$ cat config.mk
export PLATFORM = asap7
export DESIGN_NAME = jeff_181_nibble_sequencer
export DESIGN_NICKNAME = d
export VERILOG_FILES = /design/src/rtl/jeff_181_nibble_sequencer.sv
export SDC_FILE = /design/constraint.sdc
export NUM_CORES = 1
export LEC_CHECK = 0
export ABC_AREA = 1
export ABC_CLOCK_PERIOD_IN_PS = 300
export BUFFER_PORTS_ARGS = -buffer_cell BUFx4_ASAP7_75t_R
export CAP_MARGIN = 20
export CORE_ASPECT_RATIO = 0.5
export CORE_MARGIN = 1.5
export CORE_UTILIZATION = 50
export CORNER = TC
export CTS_BUF_LIST = BUFx16f_ASAP7_75t_R
export CTS_CLUSTER_SIZE = 16
export DETAILED_ROUTE_END_ITERATION = 8
export PLACE_DENSITY = 0.75
export SLEW_MARGIN = 5
export SYNTH_ARGS = -nofsm -noshare
export SYNTH_HDL_FRONTEND = slang
export SYNTH_SLANG_ARGS = --single-unit
$ cat constraint.sdc
# times in ps, capacitances in fF
create_clock -name clk -period 300 [get_ports clk]
set_input_delay 75 -clock clk [delete_from_list [all_inputs] [get_ports clk]]
set_output_delay 75 -clock clk [all_outputs]
set_load 2 [all_outputs]
$ cat src/rtl/jeff_181_nibble_sequencer.sv
`default_nettype none
// ============================================================================
// Module   : jeff_181_nibble_sequencer
// Purpose  : Runs a 4*NIB-bit operation through one external 4-bit 74x181
//            ALU slice, one nibble per clock. The carry ripples through a
//            register between nibbles, and the per-nibble A=B flags are ANDed.
// Ports    : clk, rst (sync, active-high)
//            start, a, b, s, m, ci  - operation request and operands
//            busy, done, f, co, aeqb - status and assembled result
//            alu_a/b/s/m/ci (out), alu_f/co/aeqb (in) - ALU slice interface
// Revision : 1.0 - initial release
// ============================================================================
module jeff_181_nibble_sequencer #(
    parameter int NIB = 4
) (
    input  logic             clk,
    input  logic             rst,
    input  logic             start,
    input  logic [4*NIB-1:0] a,
    input  logic [4*NIB-1:0] b,
    input  logic [3:0]       s,
    input  logic             m,
    input  logic             ci,
    output logic             busy,
    output logic             done,
    output logic [4*NIB-1:0] f,
    output logic             co,
    output logic             aeqb,
    output logic [3:0]       alu_a,
    output logic [3:0]       alu_b,
    output logic [3:0]       alu_s,
    output logic             alu_m,
    output logic             alu_ci,
    input  logic [3:0]       alu_f,
    input  logic             alu_co,
    input  logic             alu_aeqb
);

    localparam int IW = (NIB > 1) ? $clog2(NIB) : 1;

    typedef enum logic [1:0] {
        S_IDLE = 2'd0,
        S_RUN  = 2'd1,
        S_DONE = 2'd2
    } state_t;

    state_t           state_q, state_d;
    logic [IW-1:0]    cnt_q, cnt_d;
    logic [4*NIB-1:0] a_q, a_d;
    logic [4*NIB-1:0] b_q, b_d;
    logic             acc_q, acc_d;
    logic [4*NIB-1:0] f_q, f_d;
    logic             co_q, co_d;
    logic             aeqb_q, aeqb_d;
    // The ALU-side outputs are registers so they hold their last value in
    // IDLE/DONE. alu_s_q/alu_m_q double as the latched s and m, and
    // alu_ci_q is the inter-nibble carry register.
    logic [3:0]       alu_a_q, alu_a_d;
    logic [3:0]       alu_b_q, alu_b_d;
    logic [3:0]       alu_s_q, alu_s_d;
    logic             alu_m_q, alu_m_d;
    logic             alu_ci_q, alu_ci_d;

    logic [IW-1:0]    cnt_nxt;
    logic             last_nib;

    assign cnt_nxt  = cnt_q + 1'b1;
    assign last_nib = (cnt_q == IW'(NIB - 1));

    always_comb begin
        state_d  = state_q;
        cnt_d    = cnt_q;
        a_d      = a_q;
        b_d      = b_q;
        acc_d    = acc_q;
        f_d      = f_q;
        co_d     = co_q;
        aeqb_d   = aeqb_q;
        alu_a_d  = alu_a_q;
        alu_b_d  = alu_b_q;
        alu_s_d  = alu_s_q;
        alu_m_d  = alu_m_q;
        alu_ci_d = alu_ci_q;

        case (state_q)
            S_IDLE: begin
                if (start) begin
                    a_d      = a;
                    b_d      = b;
                    cnt_d    = '0;
                    acc_d    = 1'b1;
                    // Present nibble 0 straight away so the first RUN edge
                    // already captures a valid ALU result.
                    alu_a_d  = a[3:0];
                    alu_b_d  = b[3:0];
                    alu_s_d  = s;
                    alu_m_d  = m;
                    alu_ci_d = ci;
                    state_d  = S_RUN;
                end
            end

            S_RUN: begin
                for (int i = 0; i < NIB; i++) begin
                    if (cnt_q == IW'(i)) begin
                        f_d[4*i +: 4] = alu_f;
                    end
                end
                acc_d = acc_q & alu_aeqb;
                if (last_nib) begin
                    // Keep the ALU inputs frozen on the final nibble; the
                    // final carry goes to co instead.
                    co_d    = alu_co;
                    aeqb_d  = acc_q & alu_aeqb;
                    cnt_d   = '0;
                    state_d = S_DONE;
                end else begin
                    cnt_d    = cnt_nxt;
                    alu_ci_d = alu_co;
                    for (int i = 0; i < NIB; i++) begin
                        if (cnt_nxt == IW'(i)) begin
                            alu_a_d = a_q[4*i +: 4];
                            alu_b_d = b_q[4*i +: 4];
                        end
                    end
                end
            end

            S_DONE: begin
                state_d = S_IDLE;
            end

            default: begin
                state_d = S_IDLE;
            end
        endcase
    end

    always_ff @(posedge clk) begin
        if (rst) begin
            state_q  <= S_IDLE;
            cnt_q    <= '0;
            a_q      <= '0;
            b_q      <= '0;
            acc_q    <= 1'b0;
            f_q      <= '0;
            co_q     <= 1'b0;
            aeqb_q   <= 1'b0;
            alu_a_q  <= 4'h0;
            alu_b_q  <= 4'h0;
            alu_s_q  <= 4'h0;
            alu_m_q  <= 1'b0;
            alu_ci_q <= 1'b0;
        end else begin
            state_q  <= state_d;
            cnt_q    <= cnt_d;
            a_q      <= a_d;
            b_q      <= b_d;
            acc_q    <= acc_d;
            f_q      <= f_d;
            co_q     <= co_d;
            aeqb_q   <= aeqb_d;
            alu_a_q  <= alu_a_d;
            alu_b_q  <= alu_b_d;
            alu_s_q  <= alu_s_d;
            alu_m_q  <= alu_m_d;
            alu_ci_q <= alu_ci_d;
        end
    end

    assign busy   = (state_q == S_RUN);
    assign done   = (state_q == S_DONE);
    assign f      = f_q;
    assign co     = co_q;
    assign aeqb   = aeqb_q;
    assign alu_a  = alu_a_q;
    assign alu_b  = alu_b_q;
    assign alu_s  = alu_s_q;
    assign alu_m  = alu_m_q;
    assign alu_ci = alu_ci_q;

endmodule
`default_nettype wire

==> results.ini, run 1 <==
[status]
status = complete, no violations

[grt]
grt_max_degree = 40
grt_pass1_vias = 3151
busiest_layer = M2
grt.total_usage_pct = 7.21
overflow = 0
use_m3_pct = 14.1
grtUsagem2_pct = 15.3
use_m4_pct = 3.28
grt_pass1_wl_um = 1530

[layout]
syn_to_final_growth_pct = 24.3
n_antenna_cell = 0
nets = 464
drive_gt1_share_pct = 34.3
seqCellArea_um2 = 20.1
nFillCells = 462
utilization_pct = 65.9
multi_input_comb_area_um2 = 22.6

[die]
io_pins = 81
die_width_um = 16.7
die_y_um = 9.87
coreArea_um2 = 88.9
dieArea_um2 = 165
rows = 24
start_util_pct = 53.0

[synthesis]
synth.largest_area_cell = DFFHQNx1
async_flop_share_pct = 0
ys_types = 24
synth_fp_nets = 390
synth_flop_cell = DFFHQNx1
syn_inst = 343
syn_area_um2 = 47.1
yosysSeqAreaShare_pct = 42.7
synth-seq-cells = 69
synth.area.top_cells = DFFHQNx1 (43%), AOI21x1 (15%), OAI21x1 (10%), OA21x2 (6.3%), INVx1 (3.6%)
yosysMostFrequentCell = DFFHQNx1
synthTopCellsByCount = DFFHQNx1 (69), AOI21x1 (59), OAI21x1 (41)
avgSynthCellArea_um2 = 0.137
synth_top_area_share_pct = 42.7
ys_warn_count = 1

[detailed_routing]
drtPass1Iterations = 3
vias_per_cell = 6.96
antenna_left = 0
vias = 3259
wl_um = 940
drc_errors = 0
wl_per_cell_um = 2.01
drt_iter0_drc = 77

[setup_path]
cp.required_ps = 225
crit_type = register to output pin
crit_path_start_kind = register
path_max_fanout = 15
r2r_end = f[14]
crit_arrival_ps = 216
rr_worst_depth = 6
r2r_slack_ps = 40
reg2reg_from = cnt_q[1]
worst_setup_path_end_kind = output pin

[clock_tree]
postCtsSetupRepairBufs = 0
cts_buffers = 9
cts_buffer_depth = 2
tritoncts = built
insertion_delay_ps = 47
path_clk_slew_ps = 10
root_buffer = BUFx16f
cts_num_sinks = 69
h-tree-depth = 3

[power_and_ir_drop]
cellLeakagePower_uw = 0.0538
ir_drop_mv = 4.92
cellPowerDensity_nw_per_um2 = 13200

[timing]
fin_crit_ps = 291
fin_tns_setup_ps = 0
max_slew_margin_pct = 60.5
finalSetupViolations = 0
rsz0062_at_grt = no
final_max_slew_viol_count = 0
skew_ps = 3.46
timing.final.crit_share_pct = 96.8
hold_viol = 0
max_freq_mhz = 3440
worstMarginPinSlew_ps = 126

[min_path]
whs_endpoint = alu_s[3]
hold_start = alu_s[3]
hold_depth = 1
hold_class = register to register

[placed_design]
post-dp-hpwl_um = 737
place_congestion = 0.535
portBuffers = 80

[flow_run]
maxCapViolCount = 0

how the worst max path moves through the flow:
stage                          end  cells past startpoint  slack [ps]  startpoint
after global routing          busy                      4           4  state_q[0]
after floorplan           alu_b[0]                      5          77         rst
after global placement        busy                      3          43  state_q[1]
final                         busy                      4           9  state_q[0]
after detailed placement     f[14]                      6          40    cnt_q[1]
after CTS                     busy                      3           5  state_q[1]
cells by family (layout without fill, tap and decap cells):
| group | count (synthesis) | after routing | share of synthesized area (%) |
|---|---|---|---|
| flops | 69 | 69 | 42.7 |
| buf+inv | 71 | 148 | 9.37 |
| simple gates | 43 | 43 | 8.38 |
| compound gates | 160 | 160 | 39.6 |
registers in the layout (all words and copies together), names as in the netlist:
name     cells
co           1
f           16
cnt_q        2
state_q      2
a_q         16
alu_ci       1
aeqb         1
b_q         16
alu_s        4
acc_q        1
alu_b        4
alu_m        1
alu_a        4
layer usage:
| layer | routed length (µm) | part of all wire [%] |
|---|---|---|
| M2 | 364 | 39 |
| M3 | 446 | 47 |
| M4 | 85 | 9.0 |
| M5 | 44 | 4.7 |
| M6 | 0 | 0 |
| M7 | 0 | 0 |
worst max-delay path: stages, from the launching register on:
cell and delay [ps]:
DFFHQNx1 60, INVx2 20, NAND2x2 29, INVx4 22
BUFx4 35
stage by stage:
step	instance area (µm²)	hold WS (ps)	total power [µW]	setup slack, ps	instances
after global routing	58.6	54.9	793	3.83	468
final	58.6	53.1	775	9.46	468
after floorplan	47.1	51.4	418	76.6	343
after CTS	58.6	53.4	778	5.19	468
after detailed placement	55.4	53.2	458	40.1	454
after global placement	55.4	52.6	456	43.4	454
power breakdown:
group          internal [µW]  leakage [µW]  switching (µW)
combinational           63.0        0.0334            71.0
clock                    209       0.00483             114
sequential               302        0.0156            15.5
cell usage in the layout, fill, tap and decap left out:
cell,Yosys,routed
AND2x2,4,4
AND3x1,14,14
AO21x1,13,13
AOI211x1,8,8
AOI21x1,59,59
AOI221x1,1,1
BUFx16f,0,9
BUFx3,13,8
BUFx4,0,80
BUFx6f,1,3
DFFHQNx1,69,68
DFFHQNx2,0,1
INVx1,39,41
INVx2,4,5
INVx3,0,1
INVx4,0,1
NAND2x1,7,7
NAND2x2,1,1
NAND3x1,1,1
NOR2x1,2,2
NOR2x2,1,1
OA211x2,1,1
OA21x2,29,29
OAI21x1,41,41
OAI22x1,8,8
OR3x1,13,13
repair_timing:
item | 4_1_cts | 5_1_grt
hold buffers | 0 | 0
gates resized for setup | 2 | 1
endpoints found under the setup margin | 1 | 1
pin swaps | 0 | 1
layout make-up:
cell class / count / share of cell area (%)
Multi-Input combinational cell: 203 / 38.6
Sequential cell: 69 / 34.4
Timing Repair Buffer: 91 / 15.9
Clock buffer: 9 / 4.93
Inverter: 43 / 3.36
Tap cell: 48 / 2.39
Clock inverter: 5 / 0.473
(Power assumes the default switching activity.)
==> run 2: changes to the inputs <==
--- a/config.mk
+++ b/config.mk
@@ -6,7 +6,6 @@
 export NUM_CORES = 1
 export LEC_CHECK = 0
 export ABC_AREA = 1
-export ABC_CLOCK_PERIOD_IN_PS = 300
 export BUFFER_PORTS_ARGS = -buffer_cell BUFx4_ASAP7_75t_R
 export CAP_MARGIN = 20
 export CORE_ASPECT_RATIO = 0.5
@@ -16,7 +15,7 @@
 export CTS_BUF_LIST = BUFx16f_ASAP7_75t_R
 export CTS_CLUSTER_SIZE = 16
 export DETAILED_ROUTE_END_ITERATION = 8
-export PLACE_DENSITY = 0.75
+export PLACE_DENSITY = 0.83
 export SLEW_MARGIN = 5
 export SYNTH_ARGS = -nofsm -noshare
 export SYNTH_HDL_FRONTEND = slang
==> constraint.sdc (replaced) <==
# times in ps, capacitances in fF
create_clock -name clk -period 240 [get_ports clk]
set_input_delay 60 -clock clk [delete_from_list [all_inputs] [get_ports clk]]
set_output_delay 60 -clock clk [all_outputs]
set_load 2 [all_outputs]
==> run 2 against run 1 <==
Compared with the run above: cell count up 4.1%; via count up 4.9%; sequential power up 25%; combinational power up 35%; power up 27%; count of clock-buffer cells in the layout unchanged; clock skew up 0.59 ps; register-to-register slack worse by 37 ps; clock power up 25%; sequential cell count unchanged; first-iteration DRC count up 10%; worst setup slack worse by 6.7 ps; largest cell class unchanged; largest power group unchanged.
==> results.ini, run 2 (synthesized netlist as in run 1, its figures left out) <==
[clock_tree]
insertion_delay_ps = 48  ; about the same
cts_buffer_depth = 2  ; unchanged
root_buffer = BUFx16f
cts_num_sinks = 69  ; unchanged
path_clk_slew_ps = 10  ; about the same
cts_hold_buf = 0  ; unchanged
tritoncts = built
cts_buffers = 9  ; unchanged
h-tree-depth = 3  ; unchanged

[setup_path]
path_max_fanout = 17  ; +2
crit_chain = NAND2x2 -> BUFx3 -> BUFx3 -> AOI211x1 -> AOI21x1
crit_path_start_kind = register
crit_arrival_ps = 268  ; +53 ps
critPathMaxStageDelay_ps = 67  ; +7 ps
worst_path_most_repeated_cell = BUFx3
crit_path_top_delay_cell = DFFHQNx1
crit_start = state_q[1]
worst-path-buf-inv = 2  ; -1
worst_setup_path_end_kind = register
critical_path.top_delay_family = buffers and inverters
crit_type = register to register
cp.required_ps = 271  ; +46 ps
reg2reg_from = state_q[1]

[grt]
grt.total_usage_pct = 7.66  ; +0.45 points
grt_max_degree = 47  ; +18%
overflow = 0  ; unchanged
grt_pass1_vias = 3234  ; +2.6%
grt_pass1_wl_um = 1620  ; +5.8%

[die]
rows = 24  ; unchanged
start_util_pct = 53.0  ; unchanged
die_y_um = 9.87  ; unchanged
coreArea_um2 = 88.9  ; unchanged
io_pins = 81  ; unchanged
dieArea_um2 = 165  ; unchanged
die_width_um = 16.7  ; unchanged

[detailed_routing]
drtPass1Iterations = 3  ; unchanged
wl_per_cell_um = 2.09  ; +3.9%
drc_errors = 0  ; unchanged
drt_iter0_drc = 85  ; +10%
vias_per_cell = 7.02  ; +0.79%
antenna_left = 0  ; unchanged
wl_um = 1020  ; +8.1%
vias = 3418  ; +4.9%

[layout]
nets = 483  ; +4.1%
drive_gt1_share_pct = 37.4  ; +3.1 points
final_common_cell = BUFx4
utilization_pct = 68.2  ; +2.3 points
n_antenna_cell = 0  ; unchanged
layout_common_cells = BUFx4 (79), DFFHQNx1 (69), AOI21x1 (59)
syn_to_final_growth_pct = 28.6

[timing]
hold_viol = 0  ; unchanged
skew_ps = 4.05  ; +0.589 ps
timing.final.crit_share_pct = 98.8
whs_ps = 44.0  ; -9.18 ps
max_slew_margin_pct = 68.0  ; +7.5 points
worstMarginPinSlew_ps = 102  ; -24.0 ps
fin_tns_setup_ps = 0  ; unchanged
finalSetupViolations = 0  ; unchanged
final_max_slew_viol_count = 0  ; unchanged
max_freq_mhz = 4220
fin_crit_ps = 237

[power_and_ir_drop]
cellPowerDensity_nw_per_um2 = 16200  ; +23%
cellLeakagePower_uw = 0.0573  ; +6.6%
ir_drop_mv = 5.77  ; +17%

[flow_run]
maxCapViolCount = 0  ; unchanged

[placed_design]
portBuffers = 80  ; unchanged
post-dp-hpwl_um = 792  ; +7.5%
place_congestion = 0.553  ; +3.5%

[min_path]
hold_start = b[4]
hold_class = input port to register

[status]
status = complete, no violations

[run 2: changes by cell type in the layout (fill, tap and decap cells not counted)]
cell and delta:
BUFx3 +13, DFFHQNx2 -1, INVx2 +2, NOR2x1 -1, BUFx6f +6, NOR2x2 +1
INVx1 -1, BUFx4 -1, DFFHQNx1 +1, BUFx4f +1, INVx4 -1
[run 2: routing by layer]
layer | vias to the layer above | routed length (µm) | track usage [%] | share of wire, %
M1 | 1352 | - | - | -
M2 | 1792 | 376 | 16.1 | 37
M3 | 206 | 492 | 14.6 | 48
M4 | 68 | 92 | 3.54 | 9.1
M5 | 0 | 55 | 3.16 | 5.4
M6 | 0 | 0 | 0 | 0
M7 | - | 0 | 0 | 0
[run 2: worst reg2reg max path, delay by kind of cell, from the launching register on]
kind                   cells  stage delay (ps)
buffers and inverters      2               69
DFF                        1               67
AOI/OAI and AO/OA          2               61
and+or+nand+nor            1               25
[run 2: what timing repair did]
action                                  in CTS  in global routing
setup buffers                                5                  1
pin swaps                                    1                  1
endpoints found under the setup margin       2                  3
resized for setup                            3                  1
[run 2: path summary, 6_finish.rpt]
check | cells past startpoint | to | slack (ps)
max reg2reg | 5 | alu_a[3] | 3
min reg2reg | 1 | alu_s[2] | 53
max | 5 | alu_a[3] | 3
min | 2 | b_q[4] | 44
[run 2: stage by stage]
step	cells	instance area, µm²	total power, µW	worst slack, ps
global placement	467	56.8	577	19.6
floorplan	343	47.1	523	24.4
detailed placement	467	56.8	582	11.7
global route	487	60.6	1010	-1.14
CTS	486	60.5	985	1.47
finish	487	60.6	983	2.76
[run 2: area by class of cell]
cell class	instances	area (µm²)
multi-input combinational	203	22.7
fill	482	28.3
tap	48	1.40
clock buffer	9	2.89
timing repair buffer	110	11.3
clock inverter	5	0.277
sequential	69	20.1
inverter	43	1.95
[run 2: power by group]
part / internal [µW] / total [µW] / switching (µW)
combinational: 87.8 / 181 / 93.6
sequential: 378 / 396 / 18.8
clock: 261 / 405 / 145
==> run 3: changes to the inputs <==
--- a/config.mk
+++ b/config.mk
@@ -5,7 +5,6 @@
 export SDC_FILE = /design/constraint.sdc
 export NUM_CORES = 1
 export LEC_CHECK = 0
-export ABC_AREA = 1
 export BUFFER_PORTS_ARGS = -buffer_cell BUFx4_ASAP7_75t_R
 export CAP_MARGIN = 20
 export CORE_ASPECT_RATIO = 0.5
@@ -15,7 +14,8 @@
 export CTS_BUF_LIST = BUFx16f_ASAP7_75t_R
 export CTS_CLUSTER_SIZE = 16
 export DETAILED_ROUTE_END_ITERATION = 8
-export PLACE_DENSITY = 0.83
+export GPL_TIMING_DRIVEN = 1
+export PLACE_DENSITY = 0.78
 export SLEW_MARGIN = 5
 export SYNTH_ARGS = -nofsm -noshare
 export SYNTH_HDL_FRONTEND = slang
==> run 3 against run 2 <==
Compared with the run above: combinational power decreased by 10%; critical path depth unchanged; clock skew down 0.16 ps; power down 2.4%; count of clock-buffer cells in the layout unchanged; highest routed layer unchanged; largest cell class unchanged; synthesized cell count unchanged; wire length is 2.0% lower.
==> results.ini, run 3 <==
[detailed_routing]
drtPass1Iterations = 2  ; -1
vias = 3423  ; +0.15%
wl_um = 996  ; -2.0%
drt_iter0_drc = 68  ; -20%
vias_per_cell = 7.07  ; +0.77%
drc_errors = 0  ; unchanged
antenna_left = 0  ; unchanged
wl_per_cell_um = 2.06  ; -1.4%

[timing]
max_slew_margin_pct = 75.3  ; +7.3 points
fin_crit_ps = 239  ; +2.20 ps
max_freq_mhz = 4180  ; -0.92%
finalSetupViolations = 0  ; unchanged
rsz0062_at_grt = yes
worstMarginPinSlew_ps = 79.1  ; -23.3 ps
fin_tns_setup_ps = 0  ; unchanged
hold_viol = 0  ; unchanged
skew_ps = 3.89  ; -0.155 ps
final_max_slew_viol_count = 0  ; unchanged
timing.final.crit_share_pct = 99.8  ; +0.91 points

[setup_path]
cp.required_ps = 272  ; about the same
crit_chain = BUFx6f -> BUFx6f -> OR4x2 -> NAND2x1 -> OA211x2
critical_path.top_delay_family = simple AND/OR/NAND/NOR gates
r2r_slack_ps = 0.6  ; -2 ps
crit_path_start_kind = register
crit_arrival_ps = 272  ; +4 ps
crit_path_top_delay_cell = DFFHQNx2
path_max_fanout = 8  ; -9
crit_type = register to register
worst_setup_path_end_kind = register
worst_path_most_repeated_cell = BUFx6f
worst-path-buf-inv = 2  ; unchanged
critPathMaxStageDelay_ps = 70  ; +3 ps

[synthesis]
yosysSeqAreaShare_pct = 42.9  ; +0.24 points
synth_fp_nets = 390  ; unchanged
synth-seq-cells = 69  ; unchanged
yosysMostFrequentCell = DFFHQNx1
avgSynthCellArea_um2 = 0.137  ; -0.56%
synth_flop_cell = DFFHQNx1
synth.area.top_cells = DFFHQNx1 (43%), OA211x2 (16%), NAND2x1 (10%), INVx1 (3.5%), AOI221x1 (3.5%)
synthTopCellsByCount = DFFHQNx1 (69), OA211x2 (63), NAND2x1 (55)
ys_types = 24  ; unchanged
async_flop_share_pct = 0  ; unchanged
syn_inst = 343  ; unchanged
syn_area_um2 = 46.9  ; -0.56%
ys_warn_count = 1  ; unchanged
synth.largest_area_cell = DFFHQNx1
synth_top_area_share_pct = 42.9  ; +0.24 points

[clock_tree]
path_clk_slew_ps = 10  ; about the same
cts_hold_buf = 0  ; unchanged
cts_buffers = 9  ; unchanged
h-tree-depth = 3  ; unchanged
cts_buffer_depth = 2  ; unchanged
root_buffer = BUFx16f
insertion_delay_ps = 48  ; about the same
tritoncts = built
cts_num_sinks = 69  ; unchanged

[grt]
grt.total_usage_pct = 7.41  ; -0.25 points
grt_pass1_vias = 3267  ; +1.0%
grt_pass1_wl_um = 1580  ; -2.0%
grt_max_degree = 38  ; -19%
overflow = 0  ; unchanged

[placed_design]
place_congestion = 0.527  ; -4.7%
post-dp-hpwl_um = 726  ; -8.4%
portBuffers = 80  ; unchanged

[layout]
layout_common_cells = BUFx4 (78), DFFHQNx1 (68), OA211x2 (63)
drive_gt1_share_pct = 50.7  ; +13 points
nets = 478  ; -1.0%
final_common_cell = BUFx4
syn_to_final_growth_pct = 27.4
utilization_pct = 67.4  ; -0.77 points
n_antenna_cell = 0  ; unchanged

[die]
die_y_um = 9.85  ; -0.19%
rows = 24  ; unchanged
start_util_pct = 52.9  ; -0.086 points
dieArea_um2 = 164  ; -0.42%
io_pins = 81  ; unchanged
coreArea_um2 = 88.5  ; -0.39%
die_width_um = 16.7  ; -0.23%

[power_and_ir_drop]
power_switching_uw = 230  ; -10%
p_comb_share_pct = 16.9  ; -1.6 points
ir_drop_mv = 6.17  ; +6.9%
clockPowerShare_pct = 42.3  ; +1.1 points
sequentialPowerShare_pct = 40.8  ; +0.5 points
internal-power_uw = 729  ; +0.40%
cellPowerDensity_nw_per_um2 = 16100  ; -0.92%
cellLeakagePower_uw = 0.0578  ; +0.72%
swShare_pct = 24.0  ; -2.1 points

[status]
status = complete, no violations

[flow_run]
maxCapViolCount = 0  ; unchanged

[min_path]
hold_class = input port to register

## run 3: per-layer routing
| metal | global-route usage, % | wire, µm | vias up |
|---|---|---|---|
| M2 | 15.6 | 379 | 1798 |
| M3 | 14.2 | 471 | 211 |
| M6 | 0 | 0 | 0 |
| M1 | - | - | 1353 |
| M5 | 3.08 | 49 | 0 |
| M7 | 0 | 0 | - |
| M4 | 3.37 | 95 | 61 |
## run 3: area by class of cell
| class | instances | area, µm² |
|---|---|---|
| clock buffer | 9 | 2.89 |
| clock inverter | 7 | 0.350 |
| multi-input combinational | 207 | 22.2 |
| inverter | 40 | 1.81 |
| timing repair buffer | 104 | 10.9 |
| fill | 450 | 28.8 |
| tap | 48 | 1.40 |
| sequential | 69 | 20.1 |
## run 3: through the flow
step | area [µm²] | total power [µW] | hold WS [ps] | cells | setup slack (ps)
finish | 59.7 | 959 | 52.9 | 484 | 0.566
detailed placement | 55.4 | 555 | 60.6 | 461 | 5.21
global placement | 55.4 | 553 | 58.9 | 461 | 10.5
global route | 59.7 | 983 | 49.5 | 484 | -4.03
floorplan | 46.9 | 509 | 55.8 | 343 | 7.19
CTS | 59.3 | 959 | 52.1 | 482 | -1.01
## run 3: kinds of logic (layout without fill, tap and decap cells)
group                  Yosys count  after routing  synth area share (%)
and+or+nand+nor                110            110                  21.1
AOI/OAI and AO/OA               97             97                  26.1
DFF                             69             69                  42.9
buffers and inverters           67            160                  9.89
## run 3: worst paths after layout
kind                            startpoint  endpoint  depth (start not counted)
worst max register to register  state_q[0]      f[9]                          5
worst max-delay path            state_q[0]      f[9]                          5
worst min-delay path                     m     alu_m                          2
worst min register to register    alu_b[2]  alu_b[2]                          1
## run 3: what timing repair did
action / 4_1_cts / 5_1_grt
pin swaps: 0 / 4
resized for setup: 8 / 7
endpoints found under the setup margin: 2 / 17
setup buffers: 5 / 2
## run 3: power by group through the flow
stage | logic (µW) | clock network, µW | registers (µW)
6_report | 162 | 405 | 392
5_1_grt | 169 | 422 | 393
4_1_cts | 160 | 408 | 392
3_5_place_dp | 156 | 0 | 399
3_3_place_gp | 154 | 0 | 399
2_1_floorplan | 112 | 0 | 396
